[config.mk]
export PLATFORM = ihp-sg13g2
export DESIGN_NAME = alu_cmd_sequencer
export DESIGN_NICKNAME = d
export VERILOG_FILES = /design/src/rtl/alu_pkg.sv /design/src/rtl/alu_cmd_fifo.sv /design/src/rtl/alu_cmd_sequencer.sv
export SDC_FILE = /design/constraint.sdc
export NUM_CORES = 1
export LEC_CHECK = 0
export ABC_AREA = 0
export ABC_CLOCK_PERIOD_IN_PS = 1480
export BUFFER_PORTS_ARGS = -buffer_cell sg13g2_buf_2
export CAP_MARGIN = 20
export CORE_MARGIN = 24
export CORE_UTILIZATION = 62
export CTS_BUF_LIST = sg13g2_buf_4
export DETAILED_ROUTE_END_ITERATION = 16
export PLACE_DENSITY_LB_ADDON = 0.2
export RECOVER_POWER = 50
export SLEW_MARGIN = 10
export SYNTH_ARGS = -nofsm -noshare
export SYNTH_HDL_FRONTEND = slang
export SYNTH_SLANG_ARGS = --single-unit
[constraint.sdc]
create_clock -name clk -period 1.48 [get_ports clk]
set_input_delay 0 -clock clk [delete_from_list [all_inputs] [get_ports clk]]
set_output_delay 0 -clock clk [all_outputs]
set_load 0.02 [all_outputs]
[src/rtl/alu_pkg.sv]
// Shared definitions for the 4-bit ALU stage and its command sequencer.
package alu_pkg;

  localparam int DATA_W   = 4;
  localparam int OP_W     = 2;
  localparam int ID_MAX_W = 8;

  localparam logic [OP_W-1:0] OP_ADD = 2'b00;
  localparam logic [OP_W-1:0] OP_AND = 2'b01;
  localparam logic [OP_W-1:0] OP_MUL = 2'b10;
  localparam logic [OP_W-1:0] OP_OR  = 2'b11;

  // The id field is sized for the widest tag; users keep the low ID_W bits.
  typedef struct packed {
    logic [DATA_W-1:0]   a;
    logic [DATA_W-1:0]   b;
    logic [OP_W-1:0]     op;
    logic [ID_MAX_W-1:0] id;
  } cmd_t;

endpackage

[src/rtl/alu_cmd_fifo.sv]
// Synchronous command FIFO; occupancy alone decides full and empty.
module alu_cmd_fifo
  import alu_pkg::*;
#(
  parameter  int DEPTH = 4,
  localparam int PTR_W = $clog2(DEPTH),
  localparam int CNT_W = PTR_W + 1
) (
  input  logic             clk,
  input  logic             rst,
  input  logic             push,
  input  logic             pop,
  input  cmd_t             wdata,
  output cmd_t             head,
  output logic [CNT_W-1:0] count
);

  cmd_t             mem [DEPTH];
  logic [PTR_W-1:0] wr_ptr;
  logic [PTR_W-1:0] rd_ptr;

  // NOTE: storage has no reset; count guarantees stale entries are never read.
  always_ff @(posedge clk) begin
    if (push) mem[wr_ptr] <= wdata;
  end

  // NOTE: state uses non-blocking assignments so every register samples pre-edge values.
  always_ff @(posedge clk) begin
    if (rst) begin
      wr_ptr <= '0;
      rd_ptr <= '0;
      count  <= '0;
    end else begin
      if (push) wr_ptr <= wr_ptr + 1'b1;
      if (pop)  rd_ptr <= rd_ptr + 1'b1;
      case ({push, pop})
        2'b10:   count <= count + 1'b1;
        2'b01:   count <= count - 1'b1;
        default: count <= count;
      endcase
    end
  end

  assign head = mem[rd_ptr];

endmodule

[src/rtl/alu_cmd_sequencer.sv]
// Queues host commands, issues them to the registered ALU one per cycle and
// holds each result until the response consumer accepts it.
module alu_cmd_sequencer
  import alu_pkg::*;
#(
  parameter  int DEPTH = 4,
  parameter  int ID_W  = 3,
  localparam int CNT_W = $clog2(DEPTH) + 1
) (
  input  logic              clk,
  input  logic              rst,
  input  logic              cmd_valid,
  output logic              cmd_ready,
  input  logic [DATA_W-1:0] cmd_a,
  input  logic [DATA_W-1:0] cmd_b,
  input  logic [OP_W-1:0]   cmd_op,
  input  logic [ID_W-1:0]   cmd_id,
  output logic [DATA_W-1:0] alu_a,
  output logic [DATA_W-1:0] alu_b,
  output logic [OP_W-1:0]   alu_op,
  output logic              alu_en,
  input  logic [DATA_W-1:0] alu_result,
  output logic              rsp_valid,
  input  logic              rsp_ready,
  output logic [DATA_W-1:0] rsp_data,
  output logic [OP_W-1:0]   rsp_op,
  output logic [ID_W-1:0]   rsp_id,
  output logic [CNT_W-1:0]  count
);

  cmd_t wr_cmd;
  cmd_t head;
  logic push;
  logic issue;
  logic nonempty;

  alu_cmd_fifo #(.DEPTH(DEPTH)) u_fifo (
    .clk   (clk),
    .rst   (rst),
    .push  (push),
    .pop   (issue),
    .wdata (wr_cmd),
    .head  (head),
    .count (count)
  );

  // NOTE: every always_comb output gets a default first so no latch is inferred.
  always_comb begin
    wr_cmd              = '0;
    wr_cmd.a            = cmd_a;
    wr_cmd.b            = cmd_b;
    wr_cmd.op           = cmd_op;
    wr_cmd.id[ID_W-1:0] = cmd_id;
  end

  assign nonempty  = (count != '0);
  assign cmd_ready = (count < CNT_W'(DEPTH));
  assign push      = cmd_valid && cmd_ready;
  // Issue only when the ALU result register is free or being consumed now.
  assign issue     = nonempty && (!rsp_valid || rsp_ready);
  assign alu_en    = issue;

  assign alu_a  = nonempty ? head.a  : '0;
  assign alu_b  = nonempty ? head.b  : '0;
  assign alu_op = nonempty ? head.op : '0;

  always_ff @(posedge clk) begin
    if (rst) begin
      rsp_valid <= 1'b0;
      rsp_op    <= '0;
      rsp_id    <= '0;
    end else if (issue) begin
      rsp_valid <= 1'b1;
      rsp_op    <= head.op;
      rsp_id    <= head.id[ID_W-1:0];
    end else if (rsp_ready) begin
      rsp_valid <= 1'b0;
    end
  end

  assign rsp_data = alu_result;

  if (ID_W < ID_MAX_W) begin : g_id_pad
    logic unused_id_hi;
    assign unused_id_hi = ^head.id[ID_MAX_W-1:ID_W];
  end

endmodule

==> qor.yml, run 1 <==
rsz0062_at_grt: "false"
cts_sinks: 67
final_hold_viol_count: 0
yosysSeqAreaShare: 0.585
crit_required_ns: 1.65
synthTopCellsByArea: "dfrbpq_1, mux2_1, mux4_1"
grt_overflow: 0
min_period_ns: 1.26
yosysWarnings: 1
skew_ns: 0.00778
io_buffers: 37
path_class: "flip-flop to flip-flop"
num_rows: 24
core_mm2: 0.00862
synth_cell_types: 31
fp.dieArea_mm2: 0.0205
p_sw_frac: 0.214
seq_area_mm2: 0.00328
firstDrtPassIters: 4
finalSetupTns_ns: 0
violations: "fanout limit"
initial_core_util: 0.650
n_antenna_cell: 0
seq_power_share: 0.604
synth_area_per_cell_um2: 25.8
combPwrFrac: 0.236
grtUsageTotal: 0.0667
drv_fanout: 1
drive_gt1_frac: 0.159
reg2reg_depth: 5
cpMaxStageDelayCell: "dfrbpq_1"
drtIter0Drc: 126
ys_seq_elements: 67
synthFlopType: "dfrbpq_1"
p_leak_nw: 153
grt_start_max_net_pins: 17
synth_area_mm2: 0.00561
synthCells: 217
root_buffer: "buf_4"
hold_class: "input port to output port"
crit_fanout: 7
worst_slack_ns: 0.224
drt-total-wl_um: 9290
drt-vias-per-instance: 5.38
r2r-start: "u_fifo.count[2]$_SDFFE_PP0P_"
start_kind: "flip-flop"
critPathMaxStageDelay_ns: 0.23
cts_buffers: 17
avgRoutedWirePerCell_um: 25.5
worstSetupEndpointType: "flip-flop"
regToRegSetupSlack_ns: 0.22
clkTransAtPathRegs_ns: 0.05
cts_tree: "done"
route.detailed.drc: 0
grt_pass1_vias: 2126
vias: 1965
switching_power_mw: 1.20
pwr_density_cell_mw_per_mm2: 815
multiInputGateArea_mm2: 0.00206
worst_ep_arrival_time_ns: 1.43
yosysTopAreaCell: "dfrbpq_1"
r2r-end: "u_fifo.mem[1][5]$_DFFE_PP_"
maxCapViolCount: 0
path_cells: "nor2b_2 -> nand2_1 -> nor2_2 -> buf_2 -> mux2_1"
clock_latency_ns: 0.29
synthDominantCellAreaShare: 0.585
nets: 375
setup_violations: 0
die_height_um: 143
grt_pass1_wl_um: 14600
die_x_um: 143
final.period_utilization: 0.849
max_slew_margin: 0.872
internal_power_mw: 4.41
status: "complete, but fails checks"
crit_buf_inv: 1
gp_congestion: 0.475
pin_count: 46
path_delay_family: "simple AND/OR/NAND/NOR gates"
tap_cells: 0
cts_buffer_depth: 2
syn_to_final_growth_pct: 22.6
pre_cts_ws_ns: 0.272
dp_hpwl_um: 6790
worst_pin_slew_ns: 0.320
fmax_ghz: 0.796
htreeDepth: 4
holdPathStages: 0
ir_drop_uv: 7600
ant_nets: 0
n_fill_cell: 342
antenna_found_initial: 0
p_clk_frac: 0.160
hold_ws_ns: 0.0000168
holdPathEnd: "rsp_data[0]"
finalMaxSlewViolations: 0
min-delay-start: "alu_result[0]"
==> metal layers <==
metal	track usage	vias to the layer above	wire length (um)
Metal1	-	1050	-
Metal2	0.173	899	5160
Metal3	0.102	14	4030
Metal4	0	2	86
Metal5	0	-	7
==> flip-flops by register name, summed over array words and instances (netlist names), named ones only <==
register and count:
rsp_id 3, rsp_op 2, rsp_valid 1, u_fifo.count 3
u_fifo.mem 52, u_fifo.rd_ptr 2, u_fifo.wr_ptr 2
==> logic make-up after synthesis <==
logic type	after synthesis	synth area share
xor gates and xnor gates	6	0.0155
other	1	0.00129
buffers and inverters	21	0.0437
AOI/OAI and AO/OA	11	0.0181
muxes	66	0.262
DFF	67	0.585
and+or+nand+nor	45	0.0744
==> worst register-to-register path: cells and delay by family (launching register included) <==
kind / cells / stage delay (ns)
AND/OR/NAND/NOR: 3 / 0.51
multiplexers: 1 / 0.20
buffers and inverters: 1 / 0.20
flip-flops: 1 / 0.23
==> final cells by class <==
type | count | area share
clock buffer | 17 | 0.0359
timing repair buffer | 68 | 0.103
clock inverter | 13 | 0.0103
sequential | 67 | 0.477
inverter | 5 | 0.00396
tie | 67 | 0.0707
multi-input combinational | 128 | 0.299
==> power groups by stage <==
| stage | Combinational, mW | Clock [mW] | Sequential (mW) |
|---|---|---|---|
| 2_1_floorplan | 1.04 | 0 | 3.36 |
| 3_3_place_gp | 1.29 | 0 | 3.40 |
| 3_5_place_dp | 1.32 | 0 | 3.42 |
| 4_1_cts | 1.35 | 0.900 | 3.39 |
| 5_1_grt | 1.44 | 0.994 | 3.43 |
| 6_report | 1.32 | 0.899 | 3.38 |
==> repair_timing <==
| item | in CTS | in global routing |
|---|---|---|
| hold buffers | 17 | 0 |
| setup endpoints to repair | 0 | 0 |
| setup buffers | 0 | 0 |
| hold endpoints to repair | 56 | 0 |
| gates resized for setup | 0 | 0 |
==> worst max-delay path by stage <==
stage                                       startpoint                           to  slack [ns]  depth (start not counted)
after floorplan           u_fifo.count[2]$_SDFFE_PP0P_  u_fifo.mem[0][10]$_DFFE_PP_        0.46                          5
after global placement    u_fifo.count[2]$_SDFFE_PP0P_   u_fifo.mem[3][7]$_DFFE_PP_        0.33                          4
after detailed placement  u_fifo.count[2]$_SDFFE_PP0P_  u_fifo.mem[3][10]$_DFFE_PP_        0.27                          4
after CTS                                    flip-flop                     alu_a[2]        0.22                          4
after global routing      u_fifo.count[2]$_SDFFE_PP0P_                     alu_b[0]        0.08                          5
final                     u_fifo.count[2]$_SDFFE_PP0P_   u_fifo.mem[1][5]$_DFFE_PP_        0.22                          5
==> Yosys cell counts (3+ instances only) <==
library cell	number
nor2b_1	11
nor3_2	3
mux2_1	47
nand2b_1	3
buf_1	7
mux4_1	13
nand2_1	10
inv_1	3
buf_8	5
dfrbpq_1	67
mux2_2	6
nor2_1	7
xnor2_1	6
a21oi_1	8
buf_2	3
==> metrics by stage <==
| step | power (mW) | utilization | area [um2] | cells |
|---|---|---|---|---|
| 2_1_floorplan | 4.40 | - | 6090 | 283 |
| 3_3_place_gp | 4.69 | 0.733 | 6320 | 318 |
| 3_5_place_dp | 4.74 | 0.733 | 6320 | 318 |
| 4_1_cts | 5.64 | 0.802 | 6920 | 365 |
| 5_1_grt | 5.86 | 0.797 | 6870 | 365 |
| 6_report | 5.60 | 0.797 | 6870 | 365 |
==> cell usage in the layout (no fill, tap or decap), drive strengths merged <==
cell	synthesis	routed
nor2b	12	12
mux4	13	13
a22oi	1	1
nor2	8	8
nand2b	3	3
a21oi	8	8
tiehi	1	67
or3	1	1
xnor2	6	6
nand3b	1	1
dfrbpq	67	67
dlygate4sd3	0	17
nand2	11	11
nor3	5	5
inv	5	18
buf	16	68
and2	1	1
or2	1	1
o21ai	2	2
mux2	53	53
nand3	1	1
and3	1	1
No activity file was read; power rests on OpenSTA's default activity.
==> run 2, diff against run 1 <==
--- a/config.mk
+++ b/config.mk
@@ -6,11 +6,11 @@
 export NUM_CORES = 1
 export LEC_CHECK = 0
 export ABC_AREA = 0
-export ABC_CLOCK_PERIOD_IN_PS = 1480
+export ABC_CLOCK_PERIOD_IN_PS = 1100
 export BUFFER_PORTS_ARGS = -buffer_cell sg13g2_buf_2
 export CAP_MARGIN = 20
 export CORE_MARGIN = 24
-export CORE_UTILIZATION = 62
+export CORE_UTILIZATION = 52
 export CTS_BUF_LIST = sg13g2_buf_4
 export DETAILED_ROUTE_END_ITERATION = 16
 export PLACE_DENSITY_LB_ADDON = 0.2
==> constraint.sdc (replaced) <==
create_clock -name clk -period 1.1 [get_ports clk]
set_input_delay 0 -clock clk [delete_from_list [all_inputs] [get_ports clk]]
set_output_delay 0 -clock clk [all_outputs]
set_load 0.02 [all_outputs]
==> run 2 against run 1 <==
Against the previous run:
- the flow still finishes with violations (fanout limit)
- clock power increased by 31%
- sequential share of layout area is 1.3 points lower
- largest power group unchanged
- clock skew down 0.0030 ns
- highest routed layer is now Metal4
- cell count increased by 4.7%
- global-route usage decreased by 1.3 points
==> qor.yml, run 2 (synthesis gave the netlist of run 1 again) <==
status: "complete, but fails checks"  # unchanged
violations: "fanout limit"  # unchanged
cts_buffers: 17  # unchanged
grt_pass1_vias: 2190  # was 2,126
root_buffer: "buf_4"  # unchanged
dp_hpwl_um: 6630  # was 6790 um
regToRegSetupSlack_ns: 0.08  # was 0.22 ns
worstSetupEndpointType: "output port"  # was flip-flop
pwr_density_cell_mw_per_mm2: 1080  # was 815 mW/mm2
crit_fanout: 4  # was 7
core_mm2: 0.0102  # was 0.00862 mm2
die_height_um: 152  # was 143 um
drt-total-wl_um: 8810  # was 9290 um
grt_overflow: 0  # unchanged
cts_sinks: 67  # unchanged
grt_pass1_wl_um: 14000  # was 14,600 um
utilization: 0.694  # was 0.797
grt_start_max_net_pins: 17  # unchanged
tap_cells: 0  # unchanged
fp.dieArea_mm2: 0.0231  # was 0.0205 mm2
path_class: "flip-flop to output port"  # was flip-flop to flip-flop
p_leak_nw: 239  # was 153 nW
ir_drop_uv: 6740  # was 7600 uV
htreeDepth: 4  # unchanged
largestRegisters: "u_fifo.mem: 52 flops, rsp_id: 3 flops, u_fifo.count: 3 flops"  # unchanged
drive_gt1_frac: 0.186  # was 0.159
min_period_ns: 1.03
wl_metal2_um: 4570  # was 5160 um
num_rows: 26  # was 24
final_common_cell: "tiehi"
rsz0062_at_grt: "true"  # was false
clkTransAtPathRegs_ns: 0.04  # was 0.05 ns
avgRoutedWirePerCell_um: 23.0  # was 25.5 um
nets: 392  # was 375
maxCapViolCount: 0  # unchanged
cts_buffer_depth: 2  # unchanged
ant_nets: 0  # unchanged
drtIter0Drc: 52  # was 126
final_hold_viol_count: 0  # unchanged
gp_congestion: 0.532  # was 0.475
clock_latency_ns: 0.28  # was 0.29 ns
largest_reg_flops: 52  # unchanged
r2r-start: "u_fifo.count[2]$_SDFFE_PP0P_"  # unchanged
final_cell_mix: "tiehi, dfrbpq_1, mux2_1, buf_2, buf_1"  # was dfrbpq_1, tiehi, mux2_1, buf_2, buf_1
max_slew_margin: 0.933  # was 0.872
wl_metal4_um: 132  # was 86 um
die_x_um: 152  # was 143 um
route.detailed.drc: 0  # unchanged
hold_ws_ns: 0.0000181  # was 0.0000168 ns
drt-vias-per-instance: 5.07  # was 5.38
initial_core_util: 0.550  # was 0.650
metal3_wirelength_um: 4100  # was 4030 um
io_buffers: 37  # unchanged
seq_area_mm2: 0.00329  # was 0.00328 mm2
worst_slack_ns: 0.0715  # was 0.224 ns
antenna_found_initial: 0  # unchanged
min-delay-start: "alu_result[2]"  # was alu_result[0]
vias: 1935  # was 1,965
firstDrtPassIters: 4  # unchanged
final.period_utilization: 0.935
skew_ns: 0.00481  # was 0.00778 ns
setup_violations: 0  # unchanged
n_fill_cell: 466  # was 342
finalSetupTns_ns: 0  # unchanged
drv_fanout: 1  # unchanged
finalMaxSlewViolations: 0  # unchanged
worst_ep_arrival_time_ns: 1.03  # was 1.43 ns
worst_pin_slew_ns: 0.167  # was 0.320 ns
start_kind: "flip-flop"  # unchanged
fmax_ghz: 0.972
hold_class: "input port to output port"  # unchanged
crit_required_ns: 1.10  # was 1.65 ns
syn_to_final_growth_pct: 26.1  # was 22.6%
grtUsageTotal: 0.0541  # was 0.0667
n_antenna_cell: 0  # unchanged
cts_tree: "done"  # unchanged
regMostFlops: "u_fifo.mem"  # unchanged
pin_count: 46  # unchanged
pre_cts_ws_ns: 0.0601  # was 0.272 ns
multiInputGateArea_mm2: 0.00208  # was 0.00206 mm2
run 2: routing by layer:
layer	track usage	part of all wire	vias up
Metal2	0.125	0.52	838
Metal5	0	0	-
Metal1	-	-	1081
Metal3	0.0929	0.47	16
Metal4	0.00155	0.015	0
run 2: repair_timing:
action,4_1_cts,5_1_grt
setup endpoints to repair,11,22
hold buffers,16,0
endpoints found under the hold margin,58,0
gates resized for setup,4,4
setup buffers,0,9
pin swaps,0,2
run 2: worst paths after layout:
path / to / cells past startpoint
worst max-delay path: alu_op[0] / 4
worst min-delay path: rsp_data[2] / 0
worst max register to register: u_fifo.mem[3][0]$_DFFE_PP_ / 4
worst min register to register: rsp_id[1]$_SDFFE_PP0P_ / 2
run 2: final cells by class:
type | count | share of cell area
clock buffer | 17 | 0.0349
clock inverter | 13 | 0.0100
multi-input combinational | 128 | 0.294
tie | 67 | 0.0688
timing repair buffer | 85 | 0.123
sequential | 67 | 0.465
inverter | 5 | 0.00462
run 2: worst max-delay path, stage by stage (launching register included):
cell,delay (ns)
dfrbpq_2,0.22
buf_8,0.10
mux4_1,0.24
nor2b_1,0.08
buf_2,0.11
run 2: report_power, final:
part / internal (mW) / switching (mW)
sequential: 4.29 / 0.267
clock: 0.597 / 0.586
combinational: 1.15 / 0.730
total: 6.03 / 1.58
run 2: metrics by stage:
step	area, um2	total power [mW]	instances
6_report	7070	7.62	382
5_1_grt	7070	7.98	382
4_1_cts	7010	7.64	373
2_1_floorplan	6090	5.92	283
3_3_place_gp	6420	6.38	327
3_5_place_dp	6420	6.41	327
==> run 3, diff against run 2 <==
--- a/config.mk
+++ b/config.mk
@@ -6,7 +6,6 @@
 export NUM_CORES = 1
 export LEC_CHECK = 0
 export ABC_AREA = 0
-export ABC_CLOCK_PERIOD_IN_PS = 1100
 export BUFFER_PORTS_ARGS = -buffer_cell sg13g2_buf_2
 export CAP_MARGIN = 20
 export CORE_MARGIN = 24
==> constraint.sdc (replaced) <==
create_clock -name clk -period 0.88 [get_ports clk]
set_input_delay 0 -clock clk [delete_from_list [all_inputs] [get_ports clk]]
set_output_delay 0 -clock clk [all_outputs]
set_load 0.02 [all_outputs]
==> run 3 against run 2 <==
Against the previous run:
- the flow finishes with violations (fanout limit, setup timing)
- worst setup slack got worse by 0.23 ns
- critical endpoint unchanged
- clock skew increased by 0.0023 ns
- power increased by 39%
- global-route usage grew 0.47 points
==> qor.yml, run 3 (synthesis gave the netlist of run 1 again) <==
status: "complete, but fails checks"  # unchanged
violations: "fanout limit, setup timing"  # was fanout limit
r2r-end: "rsp_id[2]$_SDFFE_PP0P_"  # was u_fifo.mem[3][0]$_DFFE_PP_
worst_ep_arrival_time_ns: 1.04  # was 1.03 ns
die_height_um: 152  # unchanged
placed_area_mm2: 0.00654  # was 0.00642 mm2
antenna_found_initial: 0  # unchanged
num_rows: 26  # unchanged
fmax_ghz: 0.965
htreeDepth: 4  # unchanged
final_area_mm2: 0.00769  # was 0.00707 mm2
largest_reg_flops: 52  # unchanged
n_antenna_cell: 0  # unchanged
holdPathEnd: "rsp_data[2]"  # unchanged
path_common_cell: "buf_8"
min-delay-start: "alu_result[2]"  # unchanged
drt-total-wl_um: 9620  # was 8810 um
p_leak_nw: 226  # was 239 nW
max_slew_margin: 0.937  # was 0.933
syn_to_final_growth_pct: 37.1  # was 26.1%
tap_cells: 0  # unchanged
grt_pass1_vias: 2248  # was 2,190
drv_fanout: 1  # unchanged
wl_metal4_um: 62  # was 132 um
skew_ns: 0.00711  # was 0.00481 ns
grt_overflow: 0  # unchanged
wl_metal2_um: 5450  # was 4570 um
pwr_density_cell_mw_per_mm2: 1380  # was 1080 mW/mm2
vias: 2012  # was 1,935
pre_cts_ws_ns: -0.124  # was 0.0601 ns
clock_latency_ns: 0.28  # about the same
avgRoutedWirePerCell_um: 24.9  # was 23.0 um
final_hold_viol_count: 0  # unchanged
crit_required_ns: 0.88  # was 1.10 ns
reg2reg_depth: 5  # was 4
hold_class: "input port to output port"  # unchanged
ir_drop_uv: 12800  # was 6740 uV
cts_tree: "done"  # unchanged
nets: 397  # was 392
power_mw: 10.6  # was 7.62 mW
min_period_ns: 1.04
die_x_um: 152  # unchanged
largestRegisters: "u_fifo.mem: 52 flops, rsp_id: 3 flops, u_fifo.count: 3 flops"  # unchanged
grt_start_max_net_pins: 17  # unchanged
holdPathStages: 0  # unchanged
grtUsageTotal: 0.0588  # was 0.0541
drive_gt1_frac: 0.287  # was 0.186
final_cell_mix: "tiehi, dfrbpq_1, mux2_1, buf_2, buf_8"  # was tiehi, dfrbpq_1, mux2_1, buf_2, buf_1
worstSetupEndpointType: "output port"  # unchanged
final.period_utilization: 1.18
drt-vias-per-instance: 5.20  # was 5.07
metal3_wirelength_um: 4110  # was 4100 um
worst_pin_slew_ns: 0.159  # was 0.167 ns
crit_fanout: 4  # unchanged
root_buffer: "buf_4"  # unchanged
clkTransAtPathRegs_ns: 0.04  # about the same
utilization: 0.755  # was 0.694
route.detailed.drc: 0  # unchanged
cpMaxStageDelayCell: "mux4_1"  # unchanged
rsz0062_at_grt: "true"  # unchanged
grt_pass1_wl_um: 15100  # was 14,000 um
gp_congestion: 0.491  # was 0.532
cts_buffers: 17  # unchanged
regMostFlops: "u_fifo.mem"  # unchanged
firstDrtPassIters: 4  # unchanged
dp_hpwl_um: 6700  # was 6630 um
path_cells: "buf_8 -> mux4_1 -> nor2b_2 -> buf_8"  # was buf_8 -> mux4_1 -> nor2b_1 -> buf_2
drtIter0Drc: 97  # was 52
final_common_cell: "tiehi"  # unchanged
cts_buffer_depth: 2  # unchanged
path_class: "flip-flop to output port"  # unchanged
core_mm2: 0.0102  # unchanged
io_buffers: 37  # unchanged
setup_violations: 73  # was 0
initial_core_util: 0.550  # unchanged
maxCapViolCount: 0  # unchanged
pin_count: 46  # unchanged
start_kind: "flip-flop"  # unchanged
ant_nets: 0  # unchanged
critPathMaxStageDelay_ns: 0.22  # was 0.24 ns
fp.dieArea_mm2: 0.0231  # unchanged
finalMaxSlewViolations: 0  # unchanged
regToRegSetupSlack_ns: -0.09  # was 0.08 ns
dp_cells: 331  # was 327
cts_sinks: 67  # unchanged
finalNonFillerCells: 387  # was 382
highest_layer: "Metal4"  # unchanged
worst_slack_ns: -0.156  # was 0.0715 ns
## run 3: cell count changes in the layout (fill, tap and decap cells not counted), moves of 3 or more
cell and change:
buf_16 +6, buf_8 +18, a21oi_2 +3, nand2_2 +5
buf_1 -16, nand2_1 -5, nor2b_2 +6, nor2b_1 -6
a21oi_1 -3
## run 3: worst max-delay path by stage
stage	from	end	slack, ns	cells after the start
4_1_cts	flip-flop	alu_op[0]	-0.14	4
5_1_grt	flip-flop	alu_op[0]	-0.23	4
3_5_place_dp	u_fifo.count[2]$_SDFFE_PP0P_	rsp_valid$_SDFFE_PP0P_	-0.12	5
6_report	flip-flop	alu_op[0]	-0.16	4
2_1_floorplan	u_fifo.count[2]$_SDFFE_PP0P_	u_fifo.mem[2][10]$_DFFE_PP_	-0.12	5
3_3_place_gp	u_fifo.count[2]$_SDFFE_PP0P_	rsp_valid$_SDFFE_PP0P_	-0.10	5
## run 3: layer usage
layer | GRT usage | vias up
Metal1 | - | 1093
Metal3 | 0.0932 | 16
Metal4 | 0 | 0
Metal5 | 0 | -
Metal2 | 0.148 | 903
## run 3: layout make-up
| cell class | instances | area [um2] |
|---|---|---|
| flip-flops and latches | 67 | 3290 |
| fillers | 392 | 2500 |
| multi-input cells | 128 | 2150 |
| repair buffers | 90 | 1410 |
| tie cells | 67 | 486 |
| clock buffers | 17 | 247 |
| clock inverters | 13 | 70.8 |
| inverters | 5 | 41.7 |
## run 3: power breakdown
group	internal (mW)	switching, mW
logic	2.24	1.17
clock network	0.746	0.735
registers	5.36	0.331
total	8.35	2.24
## run 3: stage by stage
| step | hold slack, ns | setup TNS [ns] |
|---|---|---|
| 2_1_floorplan | 0.0527 | -3.38 |
| 3_3_place_gp | 0.000104 | -0.565 |
| 3_5_place_dp | 0.000104 | -0.924 |
| 4_1_cts | 0.000104 | -4.78 |
| 5_1_grt | 0.000137 | -8.18 |
| 6_report | 0.0000293 | -4.53 |
## run 3: worst max-delay path: cells and delay by family (launching register included)
family,cells,cell delay [ns]
simple gates,1,0.15
mux,1,0.22
flops,1,0.21
buf+inv,2,0.19
## run 3: what timing repair did
item	CTS	global route
setup buffers	8	2
gates resized for setup	44	16
endpoints found under the hold margin	57	0
endpoints found under the setup margin	48	76
hold buffers	16	0
pin swaps	8	6
